## src/rtl/riscv_loader_pkg.sv

```systemverilog
// Shared types and constants for the boot-time instruction loader.
// Imported by the loader top and its byte packer.
package riscv_loader_pkg;

    typedef enum logic [2:0] {
        IDLE,
        LEN_LO,
        LEN_HI,
        LOAD,
        START,
        RUN,
        DONE,
        ERROR
    } loader_state_t;

    localparam int BYTES_PER_WORD = 4;
    localparam int LEN_WIDTH      = 16;

endpackage

```

## src/rtl/ins_mem_loader_byte_packer.sv

```systemverilog
// Packs a little-endian byte stream into 32-bit words.
// Raises wordValid for one cycle after the fourth byte of each word.
module byte_packer
    import riscv_loader_pkg::*;
(
    input  logic                          clk_i,
    input  logic                          rstN_i,
    input  logic                          clear_i,
    input  logic                          en_i,
    input  logic [7:0]                    byte_i,
    output logic                          lastByte_o,
    output logic [BYTES_PER_WORD*8-1:0]   word_o,
    output logic                          wordValid_o
);

    localparam int IDX_W = $clog2(BYTES_PER_WORD);

    logic [IDX_W-1:0]            byteIdx_q;
    logic [BYTES_PER_WORD*8-1:0] acc_q;
    logic                        wordValid_q;

    assign lastByte_o  = (byteIdx_q == IDX_W'(BYTES_PER_WORD - 1));
    assign word_o      = acc_q;
    assign wordValid_o = wordValid_q;

    // The accumulator stays stable through the write cycle, so it doubles
    // as the write data register.
    always_ff @(posedge clk_i) begin
        if (!rstN_i) begin
            byteIdx_q   <= '0;
            acc_q       <= '0;
            wordValid_q <= 1'b0;
        end else begin
            wordValid_q <= 1'b0;
            if (clear_i) begin
                byteIdx_q <= '0;
            end else if (en_i) begin
                acc_q[{byteIdx_q, 3'b000} +: 8] <= byte_i;
                byteIdx_q   <= byteIdx_q + 1'b1;
                wordValid_q <= lastByte_o;
            end
        end
    end

endmodule

```

## src/rtl/ins_mem_loader.sv

```systemverilog
// Boot loader: length header, byte stream into instruction memory,
// then start the processor and wait for it to finish.
module ins_mem_loader
    import riscv_loader_pkg::*;
#(
    parameter int IM_MEM_DEPTH      = 256,
    parameter int INSTRUCTION_WIDTH = 32
) (
    input  logic                         clk,
    input  logic                         rstN,
    input  logic                         loadStart,
    input  logic [7:0]                   byteIn,
    input  logic                         byteValid,
    output logic                         byteReady,
    output logic                         imWriteEn,
    output logic [31:0]                  imAddress,
    output logic [INSTRUCTION_WIDTH-1:0] imWriteData,
    output logic                         startProcess,
    input  logic                         endProcess,
    output logic                         busy,
    output logic                         loadDone,
    output logic                         error
);

    localparam logic [LEN_WIDTH:0] DEPTH_L = (LEN_WIDTH + 1)'(IM_MEM_DEPTH);

    loader_state_t        state_q, state_d;
    logic [LEN_WIDTH-1:0] len_q;
    logic [LEN_WIDTH-1:0] wordIdx_q;
    logic [31:0]          imAddress_q;
    logic                 byteReady_q;
    logic                 startProcess_q;
    logic                 busy_q;
    logic                 loadDone_q;
    logic                 error_q;

    logic                 xfer;
    logic                 loadXfer;
    logic                 lastByte;
    logic                 wordValid;
    logic [LEN_WIDTH-1:0] lenFull;
    logic [LEN_WIDTH-1:0] lenLast;

    assign xfer     = byteValid && byteReady_q;
    assign loadXfer = xfer && (state_q == LOAD);
    assign lenFull  = {byteIn, len_q[7:0]};
    assign lenLast  = len_q - 1'b1;

    byte_packer u_packer (
        .clk_i       (clk),
        .rstN_i      (rstN),
        .clear_i     (state_q != LOAD),
        .en_i        (loadXfer),
        .byte_i      (byteIn),
        .lastByte_o  (lastByte),
        .word_o      (imWriteData),
        .wordValid_o (wordValid)
    );

    always_comb begin
        state_d = state_q;
        unique case (state_q)
            IDLE:   if (loadStart) state_d = LEN_LO;
            LEN_LO: if (xfer) state_d = LEN_HI;
            LEN_HI: begin
                if (xfer) begin
                    if (lenFull == '0 || {1'b0, lenFull} > DEPTH_L)
                        state_d = ERROR;
                    else
                        state_d = LOAD;
                end
            end
            LOAD: begin
                if (loadXfer && lastByte && wordIdx_q == lenLast)
                    state_d = START;
            end
            START:  state_d = RUN;
            RUN:    if (endProcess) state_d = DONE;
            DONE:   if (loadStart) state_d = LEN_LO;
            ERROR:  if (loadStart) state_d = LEN_LO;
            default: state_d = IDLE;
        endcase
    end

    // Status outputs follow the next state so they are glitch-free regs.
    always_ff @(posedge clk) begin
        if (!rstN) begin
            state_q        <= IDLE;
            len_q          <= '0;
            wordIdx_q      <= '0;
            imAddress_q    <= '0;
            byteReady_q    <= 1'b0;
            startProcess_q <= 1'b0;
            busy_q         <= 1'b0;
            loadDone_q     <= 1'b0;
            error_q        <= 1'b0;
        end else begin
            state_q        <= state_d;
            byteReady_q    <= state_d inside {LEN_LO, LEN_HI, LOAD};
            busy_q         <= !(state_d inside {IDLE, DONE, ERROR});
            loadDone_q     <= (state_d == DONE);
            error_q        <= (state_d == ERROR);
            startProcess_q <= (state_q == START);
            if (state_q == LEN_LO && xfer)
                len_q[7:0] <= byteIn;
            if (state_q == LEN_HI) begin
                wordIdx_q <= '0;
                if (xfer)
                    len_q[15:8] <= byteIn;
            end
            if (loadXfer && lastByte) begin
                imAddress_q <= {14'b0, wordIdx_q, 2'b00};
                wordIdx_q   <= wordIdx_q + 1'b1;
            end
        end
    end

    assign byteReady    = byteReady_q;
    assign imWriteEn    = wordValid;
    assign imAddress    = imAddress_q;
    assign startProcess = startProcess_q;
    assign busy         = busy_q;
    assign loadDone     = loadDone_q;
    assign error        = error_q;

endmodule

```

## config.mk

```make
export PLATFORM = asap7
export DESIGN_NAME = ins_mem_loader
export DESIGN_NICKNAME = d
export VERILOG_FILES = /design/src/rtl/riscv_loader_pkg.sv /design/src/rtl/ins_mem_loader_byte_packer.sv /design/src/rtl/ins_mem_loader.sv
export SDC_FILE = /design/constraint.sdc
export NUM_CORES = 1
export LEC_CHECK = 0
export ABC_AREA = 1
export CORE_MARGIN = 1
export CORE_UTILIZATION = 47
export CORNER = BC
export DETAILED_ROUTE_END_ITERATION = 8
export DONT_BUFFER_PORTS = 1
export PLACE_DENSITY = 0.71
export SETUP_SLACK_MARGIN = 20.0
export SYNTH_ARGS = -nofsm -noshare
export SYNTH_HDL_FRONTEND = slang
export SYNTH_SLANG_ARGS = --single-unit
```

## constraint.sdc

```tcl
# times in ps, capacitances in fF
create_clock -name clk -period 420 [get_ports clk]
set_input_delay 21 -clock clk [delete_from_list [all_inputs] [get_ports clk]]
set_output_delay 21 -clock clk [all_outputs]
set_load 5 [all_outputs]
```

==> metrics.cfg, run 1 <==
[timing]
fin_skew_ps=4.14
finalSetupTns_ps=0
tightest_slew_ps=185
rsz0062_at_grt=no
whs_ps=6.48
hold_violations=0
setup_viol_count_final=0
maxSlewViolCount=0
max_freq_mhz=3200
fin_crit_ps=313
finalCritPeriodShare_pct=74.5
relSlewSlack_pct=42.1

[detailed_routing]
dr_wl_m4_um=149
dr.pass1.iters=4
drt-m2-wl_um=558
wl_m3_um=725
wl_per_cell_um=2.01
drtAntennaViolNets=0
viasPerCell=6.77
remaining_drc_errors=0
drt-initial-drc-count=100
drt-total-wl_um=1490
vias=5010

[critical_path]
startpoint_type=flop
ff2ff_setup_slack_ps=107
path_class=reg2reg
endpoint_kind=flop
rr_startpoint=len_q[1]
r2r-end=error
arrival_ps=354
crit_required_ps=461
r2r_cells=14
critical_path.max_stage_delay_ps=60
worst-path-max-fanout=12
crit_chain=NAND2x2, NOR2x2, NAND2x2, NOR2x2, NAND2x2, NAND2x2, XOR2x2, NAND2x1, NOR2x1, AOI21x1, NOR2x2, NOR2x2, INVx3, NOR2x2
cp_slowest_cell=DFFHQNx1
crit_path_frequent_cell=NOR2x2

[clocking]
cts_resized=0
clock_latency_ps=50
clk_pin_slew_ps=21
ctsLongestPathBuffers=2
cts_tree=built
root_buffer=BUFx4
htreeDepth=3
cts_made_buffers=9
cts.sinks=91

[yosys]
ys_warn_count=1
synth.area.top_cells=DFFHQNx1 35%, NAND2x1 7.8%, OA211x2 7.1%, INVx1 6.9%, OA21x2 5.5%
synth_top_area_cell=DFFHQNx1
async_reset_ff_share_pct=0
synth_top_area_share_pct=34.6
synth_area_um2=76.7
synth-main-ff-cell=DFFHQNx1
syn_area_per_cell_um2=0.121
synth_seq_cells=91
synthDistinctLibCells=32
synth_cells=633
seq_area_frac_synth_pct=34.6

[final_layout]
drive_gt1_share_pct=30.3
final_nets=654
antenna_cells=0
area_delta_synth_final_pct=4.88

[global_routing]
grt_pass1_vias=4701
grt_max_degree=77
grt_usage_pct=8.63
overflow=0
grt_pass1_wl_um=2340

[die]
rows=47
start_util_pct=47.4
die_h_um=14.8
dieArea_um2=218
core_area_um2=162
die_x_um=14.8
io_pins=83

[power]
p_per_area_nw_per_um2=10500
ir_drop_mv=2.84
p_leak_uw=0.0519

[placement]
dpl.hpwl_um=1100
port-buffer-count=0
gp_congestion=0.547

[min_path]
min_path_cells=3
hp-class=in2reg
holdPathEnd=len_q[10]
min_from=byteIn[2]

[job]
maxCapViolCount=0

[status]
status=completed

[critical path: cells and delay by family, from the launching register on]
kind            cells  cell delay [ps]
flops               1               60
buf+inv             1                7
compound gates      1               24
xor+xnor            1               20
simple gates       11              185
[state kept, by name, indices dropped and copies added, names as in the netlist, 2 cells and up]
signal,cells
u_packer.byteIdx_q,2
u_packer.word_o,32
len_q,16
imAddress,16
state_q,3
wordIdx_q,16
[metrics by stage]
stage | cells | util, % | worst slack (ps) | instance area (um^2) | total power (uW)
after detailed placement | 697 | 47.3 | 109 | 76.4 | 612
after CTS | 740 | 49.8 | 110 | 80.5 | 844
after global routing | 740 | 49.8 | 95.8 | 80.5 | 866
final | 740 | 49.8 | 107 | 80.5 | 842
after floorplan | 648 | - | 159 | 77.4 | 611
after global placement | 697 | 47.3 | 115 | 76.4 | 609
[routing by layer]
metal	track usage, %	share of wire [%]	vias up
M7	0	0	-
M1	-	-	1991
M3	17.3	49	276
M2	18.8	37	2685
M6	0	0	0
M4	3.51	10	58
M5	2.42	3.8	0
[cells in the final DEF, fill, tap and decap left out]
cell / count
TIELOx1: 16
BUFx12: 1
INVx2: 1
BUFx3: 1
AND5x1: 1
XOR2x2: 18
NOR2x1: 40
BUFx24: 1
NAND2x2: 9
NOR3x1: 9
NOR2x2: 10
NAND2x1: 68
XNOR2x2: 1
INVx1: 121
AO21x1: 19
XOR2x1: 1
OAI21x1: 24
BUFx2: 29
INVx5: 2
AO32x1: 1
AND3x1: 15
INVx6: 1
INVx3: 2
BUFx4: 9
OA211x2: 47
AO22x1: 2
AOI211x1: 1
NAND3x1: 14
AOI21x1: 20
NAND3x2: 2
AND4x1: 1
DFFHQNx1: 91
OR4x1: 2
OAI22x1: 4
OA21x2: 41
AND2x2: 21
[where the power goes]
group | switching, uW | leakage [uW] | internal [uW]
Clock | 121 | 0.00172 | 111
Sequential | 8.82 | 0.0150 | 337
Combinational | 165 | 0.0352 | 98.5
Total | 295 | 0.0519 | 547
[synthesized netlist by cell type, types with 18 or more instances]
master	count
AO21x1	19
AND2x2	21
OA211x2	47
NOR2x1	40
XOR2x2	18
OA21x2	41
OAI21x1	24
DFFHQNx1	91
NAND2x1	68
INVx1	121
BUFx2	42
AOI21x1	20
[cells by family (layout without fill, tap and decap cells)]
logic type | after synthesis | after routing | share of synthesized area (%)
AO/OA/AOI/OAI | 159 | 159 | 22.9
AND/OR/NAND/NOR | 192 | 192 | 26.1
XOR/XNOR | 20 | 20 | 4.20
other | 1 | 16 | 0.0570
flip-flops | 91 | 91 | 34.6
buffers and inverters | 170 | 168 | 12.1
[timing repair]
item	4_1_cts	5_1_grt
setup buffers	0	0
hold endpoints to repair	82	0
hold buffers	27	0
[area by class of cell]
class	instances	area [um^2]
Clock inverter	3	0.321
Timing Repair Buffer	28	2.06
Clock buffer	13	1.74
Inverter	124	5.50
Multi-Input combinational cell	371	40.9
Fill cell	793	81.3
Tap cell	94	2.74
Tie cell	16	0.700
Sequential cell	91	26.5
[worst max path at each step]
stage | endpoint | start | slack, ps | cells after the start
global route | error | len_q[1] | 96 | 14
finish | error | len_q[1] | 107 | 14
detailed placement | error | len_q[1] | 109 | 14
global placement | error | len_q[1] | 115 | 14
floorplan | error | len_q[2] | 159 | 14
CTS | error | len_q[1] | 110 | 14
Note: power is estimated with default switching activity, not from simulation.
==> run 2: changes to the inputs <==
- PLACE_DENSITY: 0.71 -> 0.74
- clock period: 420 -> 270 ps (I/O delays scaled with it)
==> metrics.cfg, run 2 (synthesis results as in run 1) <==
[critical_path]
worst-path-max-fanout=5
startpoint_type=flop
r2r_cells=14
crit_required_ps=311
path_class=reg2reg
endpoint_kind=flop
arrival_ps=297

[global_routing]
grt_pass1_vias=5245
grt_usage_pct=9.42
overflow=0
grt_max_degree=68
grt_pass1_wl_um=2560

[timing]
timing.final.ws_setup_ps=14.0
finalSetupTns_ps=0
finalCritPeriodShare_pct=94.8
hold_violations=0
max_freq_mhz=3910
setup_viol_count_final=0
fin_crit_ps=256
rsz0062_at_grt=yes
tightest_slew_ps=159
whs_ps=3.71
maxSlewViolCount=0
fin_skew_ps=4.06
relSlewSlack_pct=50.3

[min_path]
min_path_cells=3
hp-class=in2reg

[final_layout]
final_nets=775
area_delta_synth_final_pct=17.6
largest_reg_flops=32
final_core_util_pct=55.8
antenna_cells=0
final_cell_mix=118 x INVx1, 107 x BUFx2, 87 x DFFHQNx1, 67 x NAND2x1, 47 x OA211x2
layout_commonest_cell=INVx1
nFillCells=759
drive_gt1_share_pct=42.4

[power]
finalPower_uw=1360
p_per_area_nw_per_um2=15000
p_leak_uw=0.0629
ir_drop_mv=4.22

[detailed_routing]
dr_wl_m4_um=190
drt-total-wl_um=1620
drtAntennaViolNets=0
wl_m3_um=816
drt-initial-drc-count=122
remaining_drc_errors=0
wl_per_cell_um=1.88
drt-m2-wl_um=564
vias=5526
viasPerCell=6.42
dr.pass1.iters=4

[placement]
place_ws_ps=7.06
dpl.hpwl_um=1110
gp_congestion=0.550
port-buffer-count=0

[die]
io_pins=83
rows=47
start_util_pct=47.4
dieArea_um2=218
core_area_um2=162
die_h_um=14.8
die_x_um=14.8

[clocking]
ctsLongestPathBuffers=2
clock_latency_ps=50
cts_tree=built
clk_pin_slew_ps=21
htreeDepth=3
cts.sinks=91
root_buffer=BUFx4
cts_made_buffers=9

[status]
status=completed

[job]
maxCapViolCount=0

[run 2: changes by cell type in the layout (fill, tap and decap cells not counted), moves of 2 or more]
cell | previous run | this run
INVx1 | 121 | 118
BUFx3 | 1 | 40
DFFHQNx2 | 0 | 4
BUFx4f | 0 | 3
DFFHQNx1 | 91 | 87
BUFx6f | 0 | 2
INVx2 | 1 | 4
BUFx2 | 29 | 107
[run 2: routing by layer]
layer / GRT usage, % / share of wire [%]
M2: 19.9 / 35
M3: 19.4 / 50
M4: 4.04 / 12
M5: 2.44 / 3.0
M6: 0 / 0
M7: 0 / 0
[run 2: timing repair]
| item | 4_1_cts | 5_1_grt |
|---|---|---|
| gates resized for setup | 4 | 2 |
| pin swaps | 6 | 13 |
| endpoints found under the setup margin | 7 | 34 |
| setup buffers | 6 | 11 |
| hold buffers | 103 | 2 |
| hold endpoints to repair | 86 | 2 |
[run 2: worst paths after layout]
check	start	end	slack, ps
worst min register to register	imAddress[10]	imAddress[10]	37
worst min-delay path	byteIn[1]	u_packer.word_o[1]	4
worst max-delay path	len_q[4]	error	14
worst max register to register	len_q[4]	error	14
[run 2: metrics by stage]
step | instance area [um^2] | instances
after global placement | 78.9 | 723
after global routing | 90.2 | 861
final | 90.2 | 861
after floorplan | 77.5 | 648
after detailed placement | 78.9 | 723
after CTS | 89.0 | 848
[run 2: power breakdown]
group	internal (uW)	switching, uW	leakage (uW)
Clock	161	179	0.00153
Combinational	205	276	0.0462
Sequential	525	10.1	0.0152
Total	891	465	0.0629
[run 2: critical path, cell delays in order (launching register included)]
cell and delay, ps:
DFFHQNx1 46, NAND2x2 19, NOR2x2 18, NAND2x2 23, NOR2x2 15, NAND2x2 12
NAND2x2 8, XOR2x2 19, NAND2x1 10, NOR2x1 9, AOI21x1 23, NOR2x2 15
NOR2x2 11, INVx3 6, NOR2x2 6
[run 2: final cells by class]
cell class / count / area [um^2] / area share, %
Clock buffer: 14 / 1.74 / 1.92
Clock inverter: 2 / 0.175 / 0.194
Inverter: 124 / 5.54 / 6.14
Multi-Input combinational cell: 371 / 40.9 / 45.4
Sequential cell: 91 / 26.6 / 29.5
Tap cell: 94 / 2.74 / 3.04
Tie cell: 16 / 0.700 / 0.776
Timing Repair Buffer: 149 / 11.8 / 13.0
==> run 3: changes to the inputs <==
- GPL_TIMING_DRIVEN: unset -> 0
==> metrics.cfg, run 3 (synthesis results as in run 1) <==
[critical_path]
cp_slowest_cell=DFFHQNx1
crit_required_ps=318
crit_path_frequent_cell=NAND2x2
worst-path-max-fanout=5
crit_chain=BUFx6f, NAND2x2, NOR2x2, BUFx6f, NAND2x2, NOR2x2, NAND2x2, NAND2x2, BUFx3, XOR2x2, NOR2x1, NAND3x2, AOI21x1, NAND2x1, OAI21x1
ff2ff_setup_slack_ps=12
startpoint_type=flop
critical_path.max_stage_delay_ps=40
path_class=reg2reg
arrival_ps=306
endpoint_kind=flop

[placement]
dpl_cell_area_um2=80.2
place_ws_ps=-6.27
gp_congestion=0.555
dpl.hpwl_um=1220
port-buffer-count=0

[job]
maxCapViolCount=0

[timing]
finalCritPeriodShare_pct=95.6
rsz0062_at_grt=yes
max_freq_mhz=3880
fin_skew_ps=3.53
setup_viol_count_final=0
hold_violations=0
tightest_slew_ps=57.4
timing.final.ws_setup_ps=12.0
whs_ps=0.897
fin_crit_ps=258
maxSlewViolCount=0
relSlewSlack_pct=82.1

[detailed_routing]
vias=5458
drt-initial-drc-count=90
drt-total-wl_um=1660
remaining_drc_errors=0
dr.pass1.iters=6
drtAntennaViolNets=0
viasPerCell=6.61
wl_per_cell_um=2.01

[die]
core_area_um2=162
die_h_um=14.8
dieArea_um2=218
io_pins=83
die_x_um=14.8
rows=47
start_util_pct=47.4

[final_layout]
area_delta_synth_final_pct=16.0
final_cell_mix=118 x INVx1, 87 x DFFHQNx1, 76 x BUFx2, 67 x NAND2x1, 47 x OA211x2
final_nets=740
drive_gt1_share_pct=39.9
largest_reg_flops=32
layout_commonest_cell=INVx1
design_area_um2=89.0
final_core_util_pct=55.0
antenna_cells=0

[clocking]
cts_tree=built
ctsLongestPathBuffers=2
cts_made_buffers=9
clk_pin_slew_ps=23
clock_latency_ps=49
htreeDepth=3
root_buffer=BUFx4
cts.sinks=91

[global_routing]
grt_pass1_wl_um=2610
grt_pass1_vias=5207
overflow=0
grt_usage_pct=9.58
grt_max_degree=17

[min_path]
hp-class=in2reg

[power]
p_leak_uw=0.0620
ir_drop_mv=5.32
p_per_area_nw_per_um2=16500
finalPower_uw=1470

[status]
status=completed

run 3: cell count changes in the layout (fill, tap and decap cells not counted), moves of 2 or more:
cell / before / now
BUFx12f: 0 / 2
BUFx2: 107 / 76
BUFx3: 40 / 29
BUFx4f: 3 / 1
BUFx6f: 2 / 7
run 3: path summary, 6_finish.rpt:
kind / start / cells past startpoint / endpoint
hold / removal: byteIn[6] / 3 / len_q[14]
setup / recovery: len_q[1] / 15 / busy
setup reg to reg: len_q[1] / 15 / busy
hold reg to reg: imAddress[3] / 1 / imAddress[3]
run 3: layout make-up:
class | count | area (um^2)
fillers | 800 | 72.7
multi-input cells | 371 | 41.1
flip-flops and latches | 91 | 26.6
repair buffers | 68 | 5.86
inverters | 124 | 5.54
plain buffers | 46 | 3.76
well taps | 94 | 2.74
clock buffers | 13 | 2.14
tie cells | 16 | 0.700
clock inverters | 3 | 0.539
run 3: worst max-delay path, delay by kind of cell (launching register included):
kind,cells,cell delay [ps]
AOI/OAI and AO/OA,2,22
xor gates and xnor gates,1,23
buffers and inverters,3,45
DFF,1,40
and+or+nand+nor,9,122
run 3: stage by stage:
step | std cells | TNS (ps)
2_1_floorplan | 648 | 0
3_3_place_gp | 742 | -4.14
3_5_place_dp | 742 | -11.0
4_1_cts | 816 | 0
5_1_grt | 826 | 0
6_report | 826 | 0
run 3: what timing repair did:
item,4_1_cts,5_1_grt
endpoints found under the hold margin,70,4
endpoints found under the setup margin,9,23
setup buffers,26,8
pin swaps,32,19
hold buffers,32,2
resized for setup,6,3
run 3: metal layers:
layer	vias up	global-route usage [%]	routed length (um)
M1	2163	-	-
M2	2946	19.9	593
M3	302	20.4	847
M4	47	3.91	175
M5	0	2.15	47
M6	0	0	0
M7	-	0	0
run 3: power breakdown:
| part | switching [uW] | internal, uW |
|---|---|---|
| registers | 9.44 | 525 |
| logic | 287 | 234 |
| clock network | 194 | 222 |
| total | 490 | 980 |
